[config.mk]
export PLATFORM = ihp-sg13g2
export DESIGN_NAME = poly_note_scheduler_flat
export DESIGN_NICKNAME = d
export VERILOG_FILES = /design/src/rtl/poly_note_if.sv /design/src/rtl/poly_note_scheduler.sv /design/src/flat_wrapper.sv
export SDC_FILE = /design/constraint.sdc
export NUM_CORES = 1
export LEC_CHECK = 0
export BUFFER_PORTS_ARGS = -buffer_cell sg13g2_buf_2
export CORE_ASPECT_RATIO = 1.1
export CORE_MARGIN = 18
export CORE_UTILIZATION = 45
export DETAILED_ROUTE_END_ITERATION = 12
export GPL_TIMING_DRIVEN = 0
export SYNTH_ARGS = -nofsm -noshare
export SYNTH_HDL_FRONTEND = slang
export SYNTH_SLANG_ARGS = --single-unit
[constraint.sdc]
create_clock -name clk -period 4.9 [get_ports clk]
set_input_delay 0.49 -clock clk [delete_from_list [all_inputs] [get_ports clk]]
set_output_delay 0.49 -clock clk [all_outputs]
set_load 0.005 [all_outputs]
[src/rtl/poly_note_if.sv]
// Key/tone bundle between the keyboard/playback logic (master) and the note scheduler (slave).
// Signal widths follow NUM_KEYS the same way the scheduler derives them.
interface poly_note_if #(
  parameter int NUM_KEYS = 8
);
  localparam int IDX_W = (NUM_KEYS > 1) ? $clog2(NUM_KEYS) : 1;
  localparam int CNT_W = $clog2(NUM_KEYS + 1);

  logic [1:0]          shift;
  logic [NUM_KEYS-1:0] keys;
  logic [IDX_W-1:0]    note_idx;
  logic                note_valid;
  logic [CNT_W-1:0]    active_count;
  logic                pwm;
  logic                sd;

  modport master (
    output shift, keys,
    input  note_idx, note_valid, active_count, pwm, sd
  );

  modport slave (
    input  shift, keys,
    output note_idx, note_valid, active_count, pwm, sd
  );
endinterface

[src/rtl/poly_note_scheduler.sv]
// Round-robin polyphonic key scheduler driving one square-wave tone for the buzzer.
// Define POLY_SCHED_GAP_EN to insert a silent gap of GAP_CYCLES between slices.
module poly_note_scheduler #(
  parameter int NUM_KEYS     = 8,
  parameter int CLK_HZ       = 100_000_000,
  parameter int SLICE_CYCLES = 2_000_000,
  parameter int GAP_CYCLES   = 200_000
) (
  input  logic       clk,
  input  logic       rst_n,
  poly_note_if.slave bus
);
  // state | meaning
  // IDLE  | no key held, outputs silent
  // PLAY  | owner key sounds for its slice
  // GAP   | silent pause before the next owner plays (POLY_SCHED_GAP_EN only)

  localparam int IDX_W   = (NUM_KEYS > 1) ? $clog2(NUM_KEYS) : 1;
  localparam int CNT_W   = $clog2(NUM_KEYS + 1);
  localparam int SLICE_W = $clog2(SLICE_CYCLES);
  localparam logic [SLICE_W-1:0] SLICE_LAST = SLICE_W'(SLICE_CYCLES - 1);

`ifdef POLY_SCHED_GAP_EN
  typedef enum logic [1:0] {S_IDLE, S_PLAY, S_GAP} state_t;
  localparam int GAP_W = $clog2(GAP_CYCLES + 1);
  localparam logic [GAP_W-1:0] GAP_LAST = GAP_W'(GAP_CYCLES - 1);
  logic [GAP_W-1:0] r_gap;
`else
  typedef enum logic {S_IDLE, S_PLAY} state_t;
`endif

  // Half-period in clocks of semitone 'semi' above C3, rounded to nearest.
  function automatic logic [31:0] base_half(input int semi);
    real ratio;
    ratio = 1.0;
    for (int i = 0; i < semi; i++) ratio = ratio * 1.0594630943592953;
    return 32'($rtoi(real'(CLK_HZ) / (2.0 * 130.8128 * ratio) + 0.5));
  endfunction

  logic [31:0] w_rom [16];
  for (genvar g = 0; g < 16; g++) begin : g_rom
    localparam logic [31:0] HALF = (g < 12) ? base_half(g) : 32'd0;
    assign w_rom[g] = HALF;
  end

  state_t              r_state;
  logic [NUM_KEYS-1:0] r_keys_q, r_keys_d;
  logic [SLICE_W-1:0]  r_slice;
  logic [IDX_W-1:0]    r_owner;
  logic                r_valid;
  logic [CNT_W-1:0]    r_count;
  logic [31:0]         r_phase, r_half_m1;
  logic                r_pwm;

  logic             w_change, w_tc, w_phase_tc;
  logic [IDX_W-1:0] w_lowest, w_next, w_tone_idx;
  logic [CNT_W-1:0] w_pop;
  logic [3:0]       w_semi;
  logic [2:0]       w_oct;
  logic [31:0]      w_half, w_half_m1;

  always_comb begin
    w_lowest = '0;
    w_next   = '0;
    w_pop    = '0;
    for (int i = NUM_KEYS - 1; i >= 0; i--) begin
      if (r_keys_q[i]) w_lowest = IDX_W'(i);
    end
    w_next = w_lowest;
    for (int i = NUM_KEYS - 1; i >= 0; i--) begin
      if (r_keys_q[i] && (i > int'(r_owner))) w_next = IDX_W'(i);
    end
    for (int i = 0; i < NUM_KEYS; i++) w_pop = w_pop + CNT_W'(r_keys_q[i]);
  end

  assign w_change   = (r_keys_q != r_keys_d);
  assign w_tc       = (r_slice == SLICE_LAST);
  assign w_phase_tc = (r_phase >= r_half_m1);

  // Tone parameters are looked up for whichever key owns the note after this edge.
  assign w_tone_idx = w_change ? w_lowest : (w_tc ? w_next : r_owner);
  assign w_semi     = 4'(w_tone_idx % 12);
  assign w_oct      = 3'(w_tone_idx / 12) + 3'(bus.shift);
  assign w_half     = w_rom[w_semi] >> w_oct;
  assign w_half_m1  = (w_half > 32'd1) ? (w_half - 32'd1) : 32'd0;

  always_ff @(posedge clk or negedge rst_n) begin
    if (!rst_n) begin
      r_state   <= S_IDLE;
      r_keys_q  <= '0;
      r_keys_d  <= '0;
      r_slice   <= '0;
      r_owner   <= '0;
      r_valid   <= 1'b0;
      r_count   <= '0;
      r_phase   <= '0;
      r_half_m1 <= '0;
      r_pwm     <= 1'b0;
`ifdef POLY_SCHED_GAP_EN
      r_gap     <= '0;
`endif
    end else begin
      r_keys_q <= bus.keys;
      r_keys_d <= r_keys_q;
      r_count  <= w_pop;
      if (r_keys_q == '0) begin
        r_state <= S_IDLE;
        r_valid <= 1'b0;
        r_owner <= '0;
        r_slice <= '0;
        r_phase <= '0;
        r_pwm   <= 1'b0;
      end else if (w_change || (r_state == S_IDLE)) begin
        r_state   <= S_PLAY;
        r_valid   <= 1'b1;
        r_owner   <= w_lowest;
        r_slice   <= '0;
        r_phase   <= '0;
        r_pwm     <= 1'b0;
        r_half_m1 <= w_half_m1;
      end else begin
        case (r_state)
          S_PLAY: begin
            if (w_tc) begin
              r_slice <= '0;
              r_owner <= w_next;
            end else begin
              r_slice <= r_slice + 1'b1;
            end
            // A lone key keeps its owner at the boundary, so its tone runs on uninterrupted.
            if (w_tc && (w_next != r_owner)) begin
`ifdef POLY_SCHED_GAP_EN
              r_state <= S_GAP;
              r_valid <= 1'b0;
              r_gap   <= '0;
`endif
              r_phase   <= '0;
              r_pwm     <= 1'b0;
              r_half_m1 <= w_half_m1;
            end else if (w_phase_tc) begin
              r_phase   <= '0;
              r_pwm     <= ~r_pwm;
              r_half_m1 <= w_half_m1;
            end else begin
              r_phase <= r_phase + 32'd1;
            end
          end
`ifdef POLY_SCHED_GAP_EN
          S_GAP: begin
            if (r_gap == GAP_LAST) begin
              r_state   <= S_PLAY;
              r_valid   <= 1'b1;
              r_slice   <= '0;
              r_phase   <= '0;
              r_pwm     <= 1'b0;
              r_half_m1 <= w_half_m1;
            end else begin
              r_gap <= r_gap + 1'b1;
            end
          end
`endif
          default: r_state <= S_IDLE;
        endcase
      end
    end
  end

  assign bus.note_idx     = r_owner;
  assign bus.note_valid   = r_valid;
  assign bus.active_count = r_count;
  assign bus.pwm          = r_pwm;
  assign bus.sd           = 1'b1;
endmodule

[src/flat_wrapper.sv]
// flat-port wrapper written by rule: the top's interface ports become plain ports
module poly_note_scheduler_flat 
#(
  parameter int NUM_KEYS     = 8,
  parameter int CLK_HZ       = 100_000_000,
  parameter int SLICE_CYCLES = 2_000_000,
  parameter int GAP_CYCLES   = 200_000
)
  (clk, rst_n, bus_shift, bus_keys, bus_note_idx, bus_note_valid, bus_active_count, bus_pwm, bus_sd);
  poly_note_if #(.NUM_KEYS(NUM_KEYS)) bus_i ();
  input  logic clk;
  input  logic rst_n;
  input wire logic [$bits(bus_i.shift)-1:0] bus_shift;
  input wire logic [$bits(bus_i.keys)-1:0] bus_keys;
  output wire logic [$bits(bus_i.note_idx)-1:0] bus_note_idx;
  output wire logic [$bits(bus_i.note_valid)-1:0] bus_note_valid;
  output wire logic [$bits(bus_i.active_count)-1:0] bus_active_count;
  output wire logic [$bits(bus_i.pwm)-1:0] bus_pwm;
  output wire logic [$bits(bus_i.sd)-1:0] bus_sd;
  assign bus_i.shift = bus_shift;
  assign bus_i.keys = bus_keys;
  assign bus_note_idx = bus_i.note_idx;
  assign bus_note_valid = bus_i.note_valid;
  assign bus_active_count = bus_i.active_count;
  assign bus_pwm = bus_i.pwm;
  assign bus_sd = bus_i.sd;
  poly_note_scheduler #(.NUM_KEYS(NUM_KEYS), .CLK_HZ(CLK_HZ), .SLICE_CYCLES(SLICE_CYCLES), .GAP_CYCLES(GAP_CYCLES)) u_core (.clk(clk), .rst_n(rst_n), .bus(bus_i));
endmodule
Yosys cells after proc, flatten, opt, wreduce, memory -nomap -nowiden
Memory sizes are Yosys's and may differ from the RTL's.
Index checks and enable logic that the tools add are counted.

word-level totals
  output and inout bits = 10
  word-level logic and storage cells = 105
  ROM bits = 512
  memories kept = 1
  register bits after elaboration = 111
  bits of input ports = 12

memory list
  name             words  bits a word  read ports  clocked after Yosys merged registers in  write ports  line                       text
  (no name shown)  16     32           1           0                                        0            poly_note_scheduler.sv:84  assign w_half = w_rom[w_semi] >> w_oct;

operators by class
  $add $sub $neg = 11
  bitwise operators = 4
  reductions and logical operators = 17
  $lt $le $gt $ge = 10
  shifts and indexed selects = 1
  divide/modulo/power cells = 2
  equal/unequal tests = 3
  multiplexer cells = 46

operators by type and width
  operator                                                                          number
  32-bit two-way mux                                                                12
  21-bit two-way mux                                                                4
  3-bit two-way mux                                                                 20
  32-bit by 1-bit adder with 32-bit output, second input constant                   1
  3-bit by 4-bit divider with 32-bit output, second input constant                  1
  32-bit greater-or-equal comparator                                                1
  32-bit by 1-bit greater-than comparator with 1-bit output, second input constant  1
  3-bit by 4-bit remainder unit with 32-bit output, second input constant           1
  32-bit by 3-bit right shift with 32-bit output                                    1
  32-bit by 1-bit subtractor with 32-bit output, second input constant              1
  4-bit by 1-bit adder with 4-bit output                                            6
  21-bit by 1-bit adder with 21-bit output, second input constant                   1
  21-bit equality test, second input constant                                       1
  3-bit greater-than comparator, first input constant                               4
  1-bit two-way mux                                                                 10
  1-bit logical AND                                                                 8
  8-bit zero test                                                                   1
  8-bit inequality test                                                             1
  2-bit by 3-bit greater-than comparator with 1-bit output, first input constant    2
  3-bit nonzero test                                                                2
  5-bit greater-or-equal comparator, second input constant                          1
  4-bit NOT with 5-bit output                                                       1
  2-bit nonzero test                                                                2
  4-bit nonzero test                                                                1
  8 further kinds                                                                   10

Longest topological paths before layout
Gate-level depths: netlist of run 1.

  word-level depth = 29
  gate-level depth with buffers = 13
  gate-level depth less buffers = 9

Worst setup path before layout of run 1
OpenSTA, ideal clock, no wires.

  kind = register to register
  start = reg u_core.r_keys_q[4]
  end = reg u_core.r_half_m1[11]
  arrival = 1,673 ps
  path buffers = 3
  stages on the path, launching flop included = 12
  period minus slack after synthesis = 1,795 ps
  setup slack = 3,105 ps
  data required time = 4,778 ps
  setup time = 122 ps
  path through = dfrbpq_1 -> buf_4 -> nor4_1 -> nand2b_1 -> and4_1 -> mux2_1 -> nor4_1 -> a21oi_1 -> o21ai_1 -> buf_1 -> buf_1 -> mux2_1

on the way
  longest elaborated chain between the ends = 26
  elaborated cells between the ends (all ways) = 39
  classes of those cells = add/sub (2); div (2); order compare (1); eq/ne (2); shift (1); mux (21); bitwise (2); reduce/logical (7); memory (1)

ends and longest elaborated chain
  item                                                                                                                               line                        text
  start, declared                                                                                                                    poly_note_scheduler.sv:47   logic [NUM_KEYS-1:0] r_keys_q, r_keys_d;
  start signal, assigned                                                                                                             poly_note_scheduler.sv:103  r_keys_q <= bus.keys;
  3-bit two-way mux (5 in a row)                                                                                                     poly_note_scheduler.sv:67   if (r_keys_q[i]) w_lowest = IDX_W'(i);
  3-bit two-way mux (7 in a row)                                                                                                     poly_note_scheduler.sv:71   if (r_keys_q[i] && (i > int'(r_owner))) w_next = IDX_W'(i);
  3-bit two-way mux                                                                                                                  --
  3-bit two-way mux                                                                                                                  poly_note_scheduler.sv:81   assign w_tone_idx = w_change ? w_lowest : (w_tc ? w_next : r_owner);
  3-bit by 4-bit remainder unit with 32-bit output                                                                                   poly_note_scheduler.sv:82   assign w_semi = 4'(w_tone_idx % 12);
  4-bit NOT with 5-bit output (not written as such)                                                                                  poly_note_scheduler.sv:84
  memory read 16 x 32 bit                                                                                                            --
  32-bit two-way mux (not written as such) (2 in a row)                                                                              poly_note_scheduler.sv:84
  32-bit by 3-bit right shift with 32-bit output                                                                                     poly_note_scheduler.sv:84
  32-bit by 1-bit subtractor with 32-bit output / 32-bit by 1-bit greater-than comparator with 1-bit output (equally long branches)  poly_note_scheduler.sv:85   assign w_half_m1 = (w_half > 32'd1) ? (w_half - 32'd1) : 32'd0;
  32-bit two-way mux                                                                                                                 poly_note_scheduler.sv:85
  32-bit two-way mux                                                                                                                 poly_note_scheduler.sv:140  end else if (w_phase_tc) begin
  32-bit two-way mux                                                                                                                 poly_note_scheduler.sv:131  if (w_tc && (w_next != r_owner)) begin
  32-bit two-way mux                                                                                                                 poly_note_scheduler.sv:122  case (r_state)
  32-bit two-way mux                                                                                                                 poly_note_scheduler.sv:113  end else if (w_change || (r_state == S_IDLE)) begin
  end signal, assigned                                                                                                               poly_note_scheduler.sv:120  r_half_m1 <= w_half_m1;
  end signal, assigned                                                                                                               poly_note_scheduler.sv:139  r_half_m1 <= w_half_m1;
  end signal, assigned                                                                                                               poly_note_scheduler.sv:143  r_half_m1 <= w_half_m1;
  end, declared                                                                                                                      poly_note_scheduler.sv:52   logic [31:0] r_phase, r_half_m1;

Several ways; a longest one is shown, not always the timed one. The select of a mux whose other input is x is not followed.
A chain may end at the register's enable or synchronous reset.

Worst setup path after layout of run 1
  start = reg u_core.r_keys_q[4]
  end = reg u_core.r_half_m1[7]

The elaborated chain is that of the path after synthesis.

==> impl_metrics.json, run 1 <==
{
  "violations": "max-fanout violations",
  "synth_seq_cells": 98,
  "cts_tree": "done",
  "ctsHoldBuffers": 0,
  "final_area_sq_mm": 0.0123,
  "worst_slew_pin_slew_ns": 0.402,
  "metal2Wirelength_um": 10000,
  "max_stage_delay_ns": 0.34,
  "r2r_end": "u_core.r_half_m1[7]",
  "antenna_found_initial": 0,
  "drt_iter0_drc": 358,
  "cts_buffers": 17,
  "crit_type": "flip-flop to flip-flop",
  "cts.reportedPaths.clkPinSlew_ns": 0.03,
  "max_cap_violations": 0,
  "r2r_cells": 13,
  "port_buffers": 19,
  "cp.required_ns": 5.08,
  "root_buffer": "buf_8",
  "n_fill_cell": 1299,
  "rows": 42,
  "hold_class": "flip-flop to flip-flop",
  "synth_common_cells": "dfrbpq_1, nor2_1, nand2_1",
  "synth.area.top_cells": "dfrbpq_1, xnor2_1, nor2_1, o21ai_1, nand2_1",
  "hpwl_um": 15600,
  "cp-start-kind": "flip-flop",
  "setup_tns_ns": 0,
  "syn_area_sq_mm": 0.0108,
  "status": "finished, violations left",
  "antenna_left": 0,
  "fmax_ghz": 0.354,
  "diodes": 0,
  "cts.sinks": 98,
  "synth_cells": 691,
  "cts_setup_buffers": 0,
  "grt_max_degree": 17,
  "metal4_length_um": 1530,
  "dr.pass1.iters": 4,
  "holdPathStages": 0,
  "worstSkewPairLatency_ns": 0.30,
  "syn_area_per_cell_sq_um": 15.7,
  "min_to": "u_core.r_keys_d[2]",
  "drt_drc_violations_left": 0,
  "final_util": 0.527,
  "grt_pass1_wl_um": 33000,
  "grt_pass1_vias": 5273,
  "synth_top_area_cell": "dfrbpq_1",
  "vias_per_cell": 6.59,
  "p_per_area_mw_per_mm2": 166,
  "rrSetupSlack_ns": 2.07,
  "final_nets": 810,
  "via_count": 5334,
  "placed_cell_area_sq_mm": 0.0115,
  "cts_resized": 0,
  "arrival_ns": 3.00,
  "drive_gt1_frac": 0.0889,
  "io_pins": 22,
  "yosysSeqAreaShare": 0.444,
  "yosysWarnings": 1,
  "cpMaxStageDelayCell": "a221oi_1",
  "wire_per_inst_um": 24.9,
  "endpoint_kind": "flip-flop",
  "min_period_ns": 2.83,
  "maxSlewHeadroom": 0.840,
  "place_congestion": 0.495,
  "yosysMostFrequentCell": "dfrbpq_1",
  "cts.htree.levels": 4,
  "rsz0062_at_grt": "no",
  "cp_max_fo": 8,
  "initial_core_util": 0.462,
  "drv_fanout": 1,
  "core_sq_mm": 0.0234,
  "synth_top_area_share": 0.444,
  "path_common_cell": "buf_1",
  "power.total_uw": 2050,
  "die_h_um": 199,
  "wl_metal3_um": 8590,
  "p_leak_uw": 0.766,
  "worst_hold_startpoint": "u_core.r_keys_q[2]",
  "period_share": 0.577,
  "fp.dieW_um": 184,
  "ir_drop_uv": 3210,
  "place_inst": 779,
  "finalMaxSlewViolations": 0,
  "synth-main-ff-cell": "dfrbpq_1",
  "finalHoldViolations": 0,
  "critPathTopFamily": "buffers and inverters",
  "die_area_sq_mm": 0.0365,
  "setup_violations": 0,
  "drt_wl_total_um": 20200,
  "crit_chain": "buf_4 -> buf_1 -> xor2_1 -> nor4_1 -> nand2_2 -> a221oi_1 -> buf_8 -> buf_1 -> buf_4 -> buf_1 -> nand3_1 -> a221oi_1 -> mux2_1",
  "critPathBufInv": 6,
  "gr-total-overflow": 0,
  "fin_cells": 810,
  "grt_use_total": 0.0768,
  "skew_ns": 0.00561,
  "area_delta_synth_final_pct": 13.9,
  "rr_startpoint": "u_core.r_keys_q[4]",
  "taps": 0,
  "clock_path_buffers": 2,
  "crit_start": "u_core.r_keys_q[4]",
  "synth_cell_type_count": 36
}
## state kept, by name (all words and copies together), names as in the netlist
register	flops
u_core.r_state	1
u_core.r_keys_q	8
u_core.bus.note_idx	3
u_core.bus.active_count	4
u_core.r_slice	21
u_core.r_keys_d	8
u_core.bus.pwm	1
u_core.bus.note_valid	1
u_core.r_phase	32
u_core.r_half_m1	19
## report_power, final
group | switching (uW) | internal [uW]
clock | 248 | 497
sequential | 14.1 | 1110
combinational | 98.2 | 78.9
total | 360 | 1690
## how the worst max path moves through the flow
stage / endpoint / cells past startpoint / slack (ns)
floorplan: u_core.r_half_m1[11] / 11 / 3.11
global placement: u_core.r_half_m1[7] / 11 / 2.75
detailed placement: u_core.r_half_m1[15] / 14 / 2.13
CTS: u_core.r_half_m1[7] / 13 / 2.11
global route: u_core.r_half_m1[15] / 14 / 1.87
finish: u_core.r_half_m1[7] / 13 / 2.07
## layout make-up
class	count	area, sq um	share of cell area
multi-input cells	506	5210	0.423
plain buffers	57	639	0.0518
repair buffers	76	586	0.0476
clock inverters	14	76.2	0.00619
flip-flops and latches	98	4800	0.390
clock buffers	17	749	0.0608
inverters	28	152	0.0124
tie cells	14	102	0.00825
## routing by layer
layer | global-route usage | part of all wire | vias up
Metal5 | 0 | 0.0027 | -
Metal1 | - | - | 2679
Metal4 | 0.00259 | 0.076 | 11
Metal3 | 0.117 | 0.43 | 272
Metal2 | 0.197 | 0.50 | 2372
## worst reg2reg max path: cells and delay by family (launching register included)
family / cells / stage delay, ns
compound gates: 2 / 0.61
xor+xnor: 1 / 0.11
buf+inv: 6 / 1.02
flops: 1 / 0.18
mux: 1 / 0.16
simple gates: 3 / 0.64
## cells by family after synthesis
| group | synth area share |
|---|---|
| AOI/OAI and AO/OA | 0.130 |
| xor gates and xnor gates | 0.0859 |
| buffers and inverters | 0.0731 |
| DFF | 0.444 |
| muxes | 0.0252 |
| other | 0.00134 |
| and+or+nand+nor | 0.241 |
## per-stage QoR
stage	hold WS, ns	setup WS, ns
6_report	0.208	2.07
5_1_grt	0.212	1.87
4_1_cts	0.209	2.11
3_5_place_dp	0.200	2.13
3_3_place_gp	0.199	2.75
2_1_floorplan	0.195	3.11
## cell usage in the layout, fill, tap and decap left out, types with 16 or more instances in the layout
| cell | count |
|---|---|
| a22oi_1 | 24 |
| o21ai_1 | 49 |
| xor2_1 | 25 |
| dfrbpq_1 | 98 |
| nor4_1 | 16 |
| a21oi_1 | 30 |
| xnor2_1 | 39 |
| buf_2 | 29 |
| buf_1 | 86 |
| buf_16 | 17 |
| nand2_1 | 52 |
| nand2b_1 | 23 |
| nand4_1 | 19 |
| nor2_1 | 77 |
| nand3_1 | 31 |
| inv_1 | 42 |
| and2_1 | 16 |
(Power assumes the default switching activity.)
==> run 2, diff against run 1 <==
==> constraint.sdc (replaced) <==
create_clock -name clk -period 2.7 [get_ports clk]
set_input_delay 0.27 -clock clk [delete_from_list [all_inputs] [get_ports clk]]
set_output_delay 0.27 -clock clk [all_outputs]
set_load 0.005 [all_outputs]
==> impl_metrics.json, run 2 (synthesized netlist as in run 1, its figures left out) <==
{
  "port_buffers": 19,
  "max_stage_delay_ns": 0.29,
  "metal4_length_um": 1290,
  "p_per_area_mw_per_mm2": 300,
  "multiInputGateArea_sq_mm": 0.00524,
  "vias_per_cell": 6.52,
  "cts.htree.levels": 4,
  "fmax_ghz": 0.398,
  "largest_register_ffs": 32,
  "critPathTopFamily": "buffers and inverters",
  "crit_chain": "buf_4 -> buf_1 -> xor2_1 -> nor4_2 -> nand2_2 -> a221oi_1 -> buf_8 -> buf_2 -> buf_16 -> buf_1 -> nor2_1 -> o21ai_1 -> nand4_1 -> o21ai_1",
  "antenna_left": 0,
  "via_count": 5324,
  "final_common_cell": "dfrbpq_1",
  "grt_max_degree": 17,
  "cpMaxStageDelayCell": "a221oi_1",
  "hold_class": "primary input to flip-flop",
  "status": "finished, violations left",
  "min_period_ns": 2.51,
  "final_cell_mix": "dfrbpq_1, buf_1, nor2_1",
  "drive_gt1_frac": 0.0942,
  "final.setup.worst_slack_ns": 0.189,
  "violations": "max-fanout violations",
  "diodes": 0,
  "largest_register": "u_core.r_phase",
  "arrival_ns": 2.68,
  "cts_tree": "done",
  "critPathBufInv": 6,
  "die_h_um": 199,
  "fp.dieW_um": 184,
  "area_delta_synth_final_pct": 14.6,
  "clock_path_buffers": 2,
  "cts_buffers": 17,
  "crit_type": "flip-flop to flip-flop",
  "top_regs": "u_core.r_phase (32), u_core.r_slice (21), u_core.r_half_m1 (19)",
  "grt_pass1_vias": 5276,
  "final_nets": 817,
  "rows": 42,
  "skew_ns": 0.00564,
  "wl_metal3_um": 8630,
  "grt_pass1_wl_um": 33000,
  "n_fill_cell": 1297,
  "drt_wl_total_um": 20200,
  "wire_per_inst_um": 24.7,
  "drt_iter0_drc": 376,
  "die_area_sq_mm": 0.0365,
  "period_share": 0.930,
  "drv_fanout": 1,
  "cts.reportedPaths.clkPinSlew_ns": 0.03,
  "worst_slew_pin_slew_ns": 0.395,
  "p_leak_uw": 0.760,
  "cp_max_fo": 8,
  "io_pins": 22,
  "worstSkewPairLatency_ns": 0.30,
  "cp-start-kind": "flip-flop",
  "endpoint_kind": "flip-flop",
  "taps": 0,
  "ir_drop_uv": 5870,
  "root_buffer": "buf_8",
  "maxSlewHeadroom": 0.843,
  "grt_use_total": 0.0769,
  "cp.required_ns": 2.87,
  "hpwl_um": 15600,
  "metal2Wirelength_um": 10300,
  "place_congestion": 0.495,
  "final_util": 0.530,
  "drt_drc_violations_left": 0,
  "place_ws_ns": -0.0727,
  "antenna_found_initial": 0,
  "dr.pass1.iters": 4,
  "finalMaxSlewViolations": 0,
  "finalHoldViolations": 0,
  "initial_core_util": 0.462,
  "gr-total-overflow": 0,
  "setup_violations": 0,
  "rsz0062_at_grt": "no",
  "core_sq_mm": 0.0234,
  "max_cap_violations": 0,
  "cts.sinks": 98,
  "register_area_sq_mm": 0.00480
}
run 2: path summary, 6_finish.rpt:
| path | start | to | slack [ns] | cells after the start |
|---|---|---|---|---|
| min reg2reg | u_core.r_keys_q[2] | u_core.r_keys_d[2] | 0.21 | 0 |
| max | u_core.r_keys_q[4] | u_core.r_half_m1[15] | 0.19 | 14 |
| max reg2reg | u_core.r_keys_q[4] | u_core.r_half_m1[15] | 0.19 | 14 |
| min | bus_keys[7] | u_core.r_keys_q[7] | 0.06 | 1 |
| max in group asynchronous | rst_n | u_core.r_phase[30] | 1.63 | 5 |
| min in group asynchronous | rst_n | u_core.r_half_m1[4] | 0.32 | 2 |
run 2: per-stage QoR:
| step | hold WS, ns | setup TNS [ns] | power, uW | instance area (sq um) | std cells |
|---|---|---|---|---|---|
| 3_3_place_gp | 0.199 | 0 | 2360 | 11100 | 722 |
| 4_1_cts | 0.0386 | 0 | 3750 | 12300 | 811 |
| 2_1_floorplan | 0.195 | 0 | 2270 | 10900 | 703 |
| 5_1_grt | 0.0347 | 0 | 3840 | 12400 | 817 |
| 3_5_place_dp | 0.200 | -0.182 | 2380 | 11500 | 779 |
| 6_report | 0.0610 | 0 | 3720 | 12400 | 817 |
run 2: where the power goes:
part	internal [uW]	switching, uW	total, uW
registers	2020	25.2	2050
logic	144	180	324
clock network	902	450	1350
run 2: final cells by class:
class | count | share of cell area
plain buffers | 57 | 0.0515
clock buffers | 17 | 0.0604
clock inverters | 14 | 0.00614
inverters | 28 | 0.0123
multi-input cells | 506 | 0.423
flip-flops and latches | 98 | 0.387
tie cells | 14 | 0.00819
repair buffers | 83 | 0.0516
run 2: repair_timing:
action	in CTS	in global routing
endpoints found under the setup margin	9	18
resized for setup	1	3
pin swaps	1	2
hold buffers	0	0
setup buffers	1	6
cloned	0	0
run 2: metal layers:
layer | global-route usage | up-vias | part of all wire
Metal3 | 0.117 | 248 | 0.43
Metal4 | 0.00259 | 2 | 0.064
Metal1 | - | 2693 | -
Metal2 | 0.197 | 2381 | 0.51
Metal5 | 0 | - | 0.00045
==> run 3, diff against run 2 <==
--- a/config.mk
+++ b/config.mk
@@ -5,6 +5,7 @@
 export SDC_FILE = /design/constraint.sdc
 export NUM_CORES = 1
 export LEC_CHECK = 0
+export ABC_AREA = 1
 export BUFFER_PORTS_ARGS = -buffer_cell sg13g2_buf_2
 export CORE_ASPECT_RATIO = 1.1
 export CORE_MARGIN = 18
==> impl_metrics.json, run 3 <==
{
  "status": "finished, violations left",
  "violations": "max-fanout violations",
  "cp.required_ns": 2.89,
  "hold_class": "primary input to flip-flop",
  "register_area_sq_mm": 0.00480,
  "syn_area_per_cell_sq_um": 14.7,
  "diodes": 0,
  "rrSetupSlack_ns": 0.23,
  "die_area_sq_mm": 0.0324,
  "setup_violations": 0,
  "grt_pass1_wl_um": 24400,
  "worst_slew_pin_slew_ns": 0.255,
  "taps": 0,
  "synth-main-ff-cell": "dfrbpq_1",
  "rr_startpoint": "u_core.r_slice[0]",
  "final.setup.worst_slack_ns": 0.225,
  "synth.area.mux_share": 0,
  "gr-total-overflow": 0,
  "ir_drop_uv": 4070,
  "maxSlewHeadroom": 0.898,
  "synth_top_area_cell": "dfrbpq_1",
  "cts.htree.levels": 4,
  "max_cap_violations": 0,
  "syn_area_sq_mm": 0.00932,
  "synth_common_cells": "dfrbpq_1, inv_1, nand2_1",
  "setup_tns_ns": 0,
  "fp.dieW_um": 173,
  "cp-endpoint": "u_core.r_half_m1[5]",
  "area_delta_synth_final_pct": 13.8,
  "clock_path_buffers": 2,
  "place_congestion": 0.494,
  "power_frac_comb": 0.067,
  "dr.pass1.iters": 4,
  "synth_cells": 636,
  "cp-start-kind": "flip-flop",
  "cts_buffers": 17,
  "synth_seq_cells": 98,
  "swShare": 0.169,
  "ctsHoldBuffers": 0,
  "rows": 39,
  "final_cell_mix": "inv_1, dfrbpq_1, nand2_1",
  "port_buffers": 19,
  "largest_register_ffs": 32,
  "rsz0062_at_grt": "no",
  "grt_use_total": 0.0646,
  "p_per_area_mw_per_mm2": 344,
  "finalHoldViolations": 0,
  "p_seq_frac": 0.564,
  "synth_cell_type_count": 31,
  "final_nets": 724,
  "endpoint_kind": "flip-flop",
  "synth.area.top_cells": "dfrbpq_1, nand2_1, nor2_1, inv_1, nor3_1",
  "r2r_end": "u_core.r_half_m1[5]",
  "drt_drc_violations_left": 0,
  "via_count": 4207,
  "finalMaxSlewViolations": 0,
  "die_h_um": 187,
  "crit_type": "flip-flop to flip-flop",
  "grt_max_degree": 17,
  "cts.sinks": 98,
  "p_leak_uw": 0.657,
  "drt_iter0_drc": 199,
  "cts_tree": "done",
  "min_period_ns": 2.47,
  "initial_core_util": 0.462,
  "wire_per_inst_um": 20.0,
  "power_switching_uw": 616,
  "largest_register": "u_core.r_phase",
  "synth_compound_area_frac": 0.0848,
  "cp_max_fo": 5,
  "multiInputGateArea_sq_mm": 0.00378,
  "skew_ns": 0.0229,
  "period_share": 0.917,
  "vias_per_cell": 5.81,
  "top_regs": "u_core.r_phase (32), u_core.r_slice (21), u_core.r_half_m1 (19)",
  "yosysMostFrequentCell": "dfrbpq_1",
  "io_pins": 22,
  "synth_top_area_share": 0.515,
  "drive_gt1_frac": 0.124,
  "yosys.area_share.simple": 0.284,
  "arrival_ns": 2.67,
  "yosysWarnings": 1,
  "r2r_cells": 25,
  "grt_pass1_vias": 4249,
  "synth_xor_xnor_area_share": 0.0358,
  "antenna_left": 0,
  "pwr-share-clk": 0.370,
  "power.internal_uw": 3030,
  "final_common_cell": "inv_1",
  "place_ws_ns": 0.210,
  "core_sq_mm": 0.0202,
  "root_buffer": "buf_8",
  "hpwl_um": 11200,
  "n_fill_cell": 1134,
  "crit_start": "u_core.r_slice[0]",
  "antenna_found_initial": 0,
  "drv_fanout": 1,
  "synth_comb_area_leader": "simple AND/OR/NAND/NOR gates",
  "drt_wl_total_um": 14500,
  "cts.reportedPaths.clkPinSlew_ns": 0.03,
  "worstSkewPairLatency_ns": 0.31,
  "yosysSeqAreaShare": 0.515,
  "fmax_ghz": 0.404
}
run 3: cell types whose count changed after synthesis, moves of 13 or more:
| cell | previous run | this run |
|---|---|---|
| a21o_1 | 14 | 1 |
| a221oi_1 | 15 | 0 |
| buf_1 | 29 | 5 |
| inv_1 | 28 | 96 |
| mux2_1 | 15 | 0 |
| nand2_1 | 52 | 88 |
| nand2b_1 | 23 | 5 |
| nor3_1 | 15 | 39 |
| xnor2_1 | 39 | 13 |
| xor2_1 | 25 | 10 |
run 3: through the flow:
step / hold slack (ns) / util / instance area [sq um] / power [uW] / std cells
floorplan: 0.192 / - / 9410 / 2230 / 648
global placement: 0.195 / 0.475 / 9580 / 2310 / 667
detailed placement: 0.196 / 0.484 / 9760 / 2320 / 691
CTS: 0.0460 / 0.525 / 10600 / 3680 / 722
global route: 0.0592 / 0.526 / 10600 / 3780 / 724
finish: 0.0678 / 0.526 / 10600 / 3650 / 724
run 3: what timing repair did:
| action | in CTS | in global routing |
|---|---|---|
| setup buffers | 0 | 2 |
| endpoints found under the setup margin | 0 | 4 |
| resized for setup | 0 | 3 |
run 3: layout make-up:
class                   count  share of cell area
plain buffers              15              0.0151
clock buffers              17              0.0706
clock inverters            14             0.00718
inverters                 103              0.0541
multi-input cells         418               0.357
flip-flops and latches     98               0.453
tie cells                  14             0.00958
repair buffers             45              0.0342
run 3: worst min-delay path by stage:
stage                  startpoint            endpoint  slack, ns  cells past startpoint
3_3_place_gp   u_core.r_keys_q[7]  u_core.r_keys_d[7]       0.20                      0
2_1_floorplan  u_core.r_keys_q[2]  u_core.r_keys_d[2]       0.19                      0
3_5_place_dp   u_core.r_keys_q[2]  u_core.r_keys_d[2]       0.20                      0
5_1_grt               bus_keys[1]  u_core.r_keys_q[1]       0.06                      1
4_1_cts               bus_keys[1]  u_core.r_keys_q[1]       0.05                      1
6_report              bus_keys[5]  u_core.r_keys_q[5]       0.07                      1
run 3: cells by family after synthesis:
logic type	count (synthesis)
other cells	2
xor+xnor	23
flops	98
simple gates	313
compound gates	82
buf+inv	118
run 3: power by group through the flow:
stage	Sequential (uW)	Combinational, uW	Clock (uW)
finish	2060	243	1350
global route	2060	273	1450
CTS	2060	242	1380
detailed placement	2070	241	0
global placement	2080	227	0
floorplan	2070	163	0
run 3: critical path, cell delays in order (launching register included):
cell      delay, ns
dfrbpq_1       0.20
nand2_2        0.07
nor2b_2        0.08
nand2_2        0.06
nor2b_2        0.08
nand2_2        0.07
nor2b_2        0.10
nand4_1        0.15
buf_4          0.13
nand2_2        0.03
o21ai_1        0.06
o21ai_1        0.21
inv_2          0.10
nor2_2         0.11
inv_2          0.05
nor2_2         0.07
inv_2          0.05
nand3_1        0.07
nand3_1        0.14
nand2_2        0.07
nand3_1        0.12
nor2b_2        0.09
nand3_1        0.10
nand2_1        0.08
nand2_2        0.05
nand2_2        0.03
run 3: metal layers:
layer	GRT usage	routed length, um	up-vias
Metal5	0	0	-
Metal4	0.000722	455	0
Metal3	0.0965	5900	110
Metal2	0.172	8100	1817
Metal1	-	-	2280
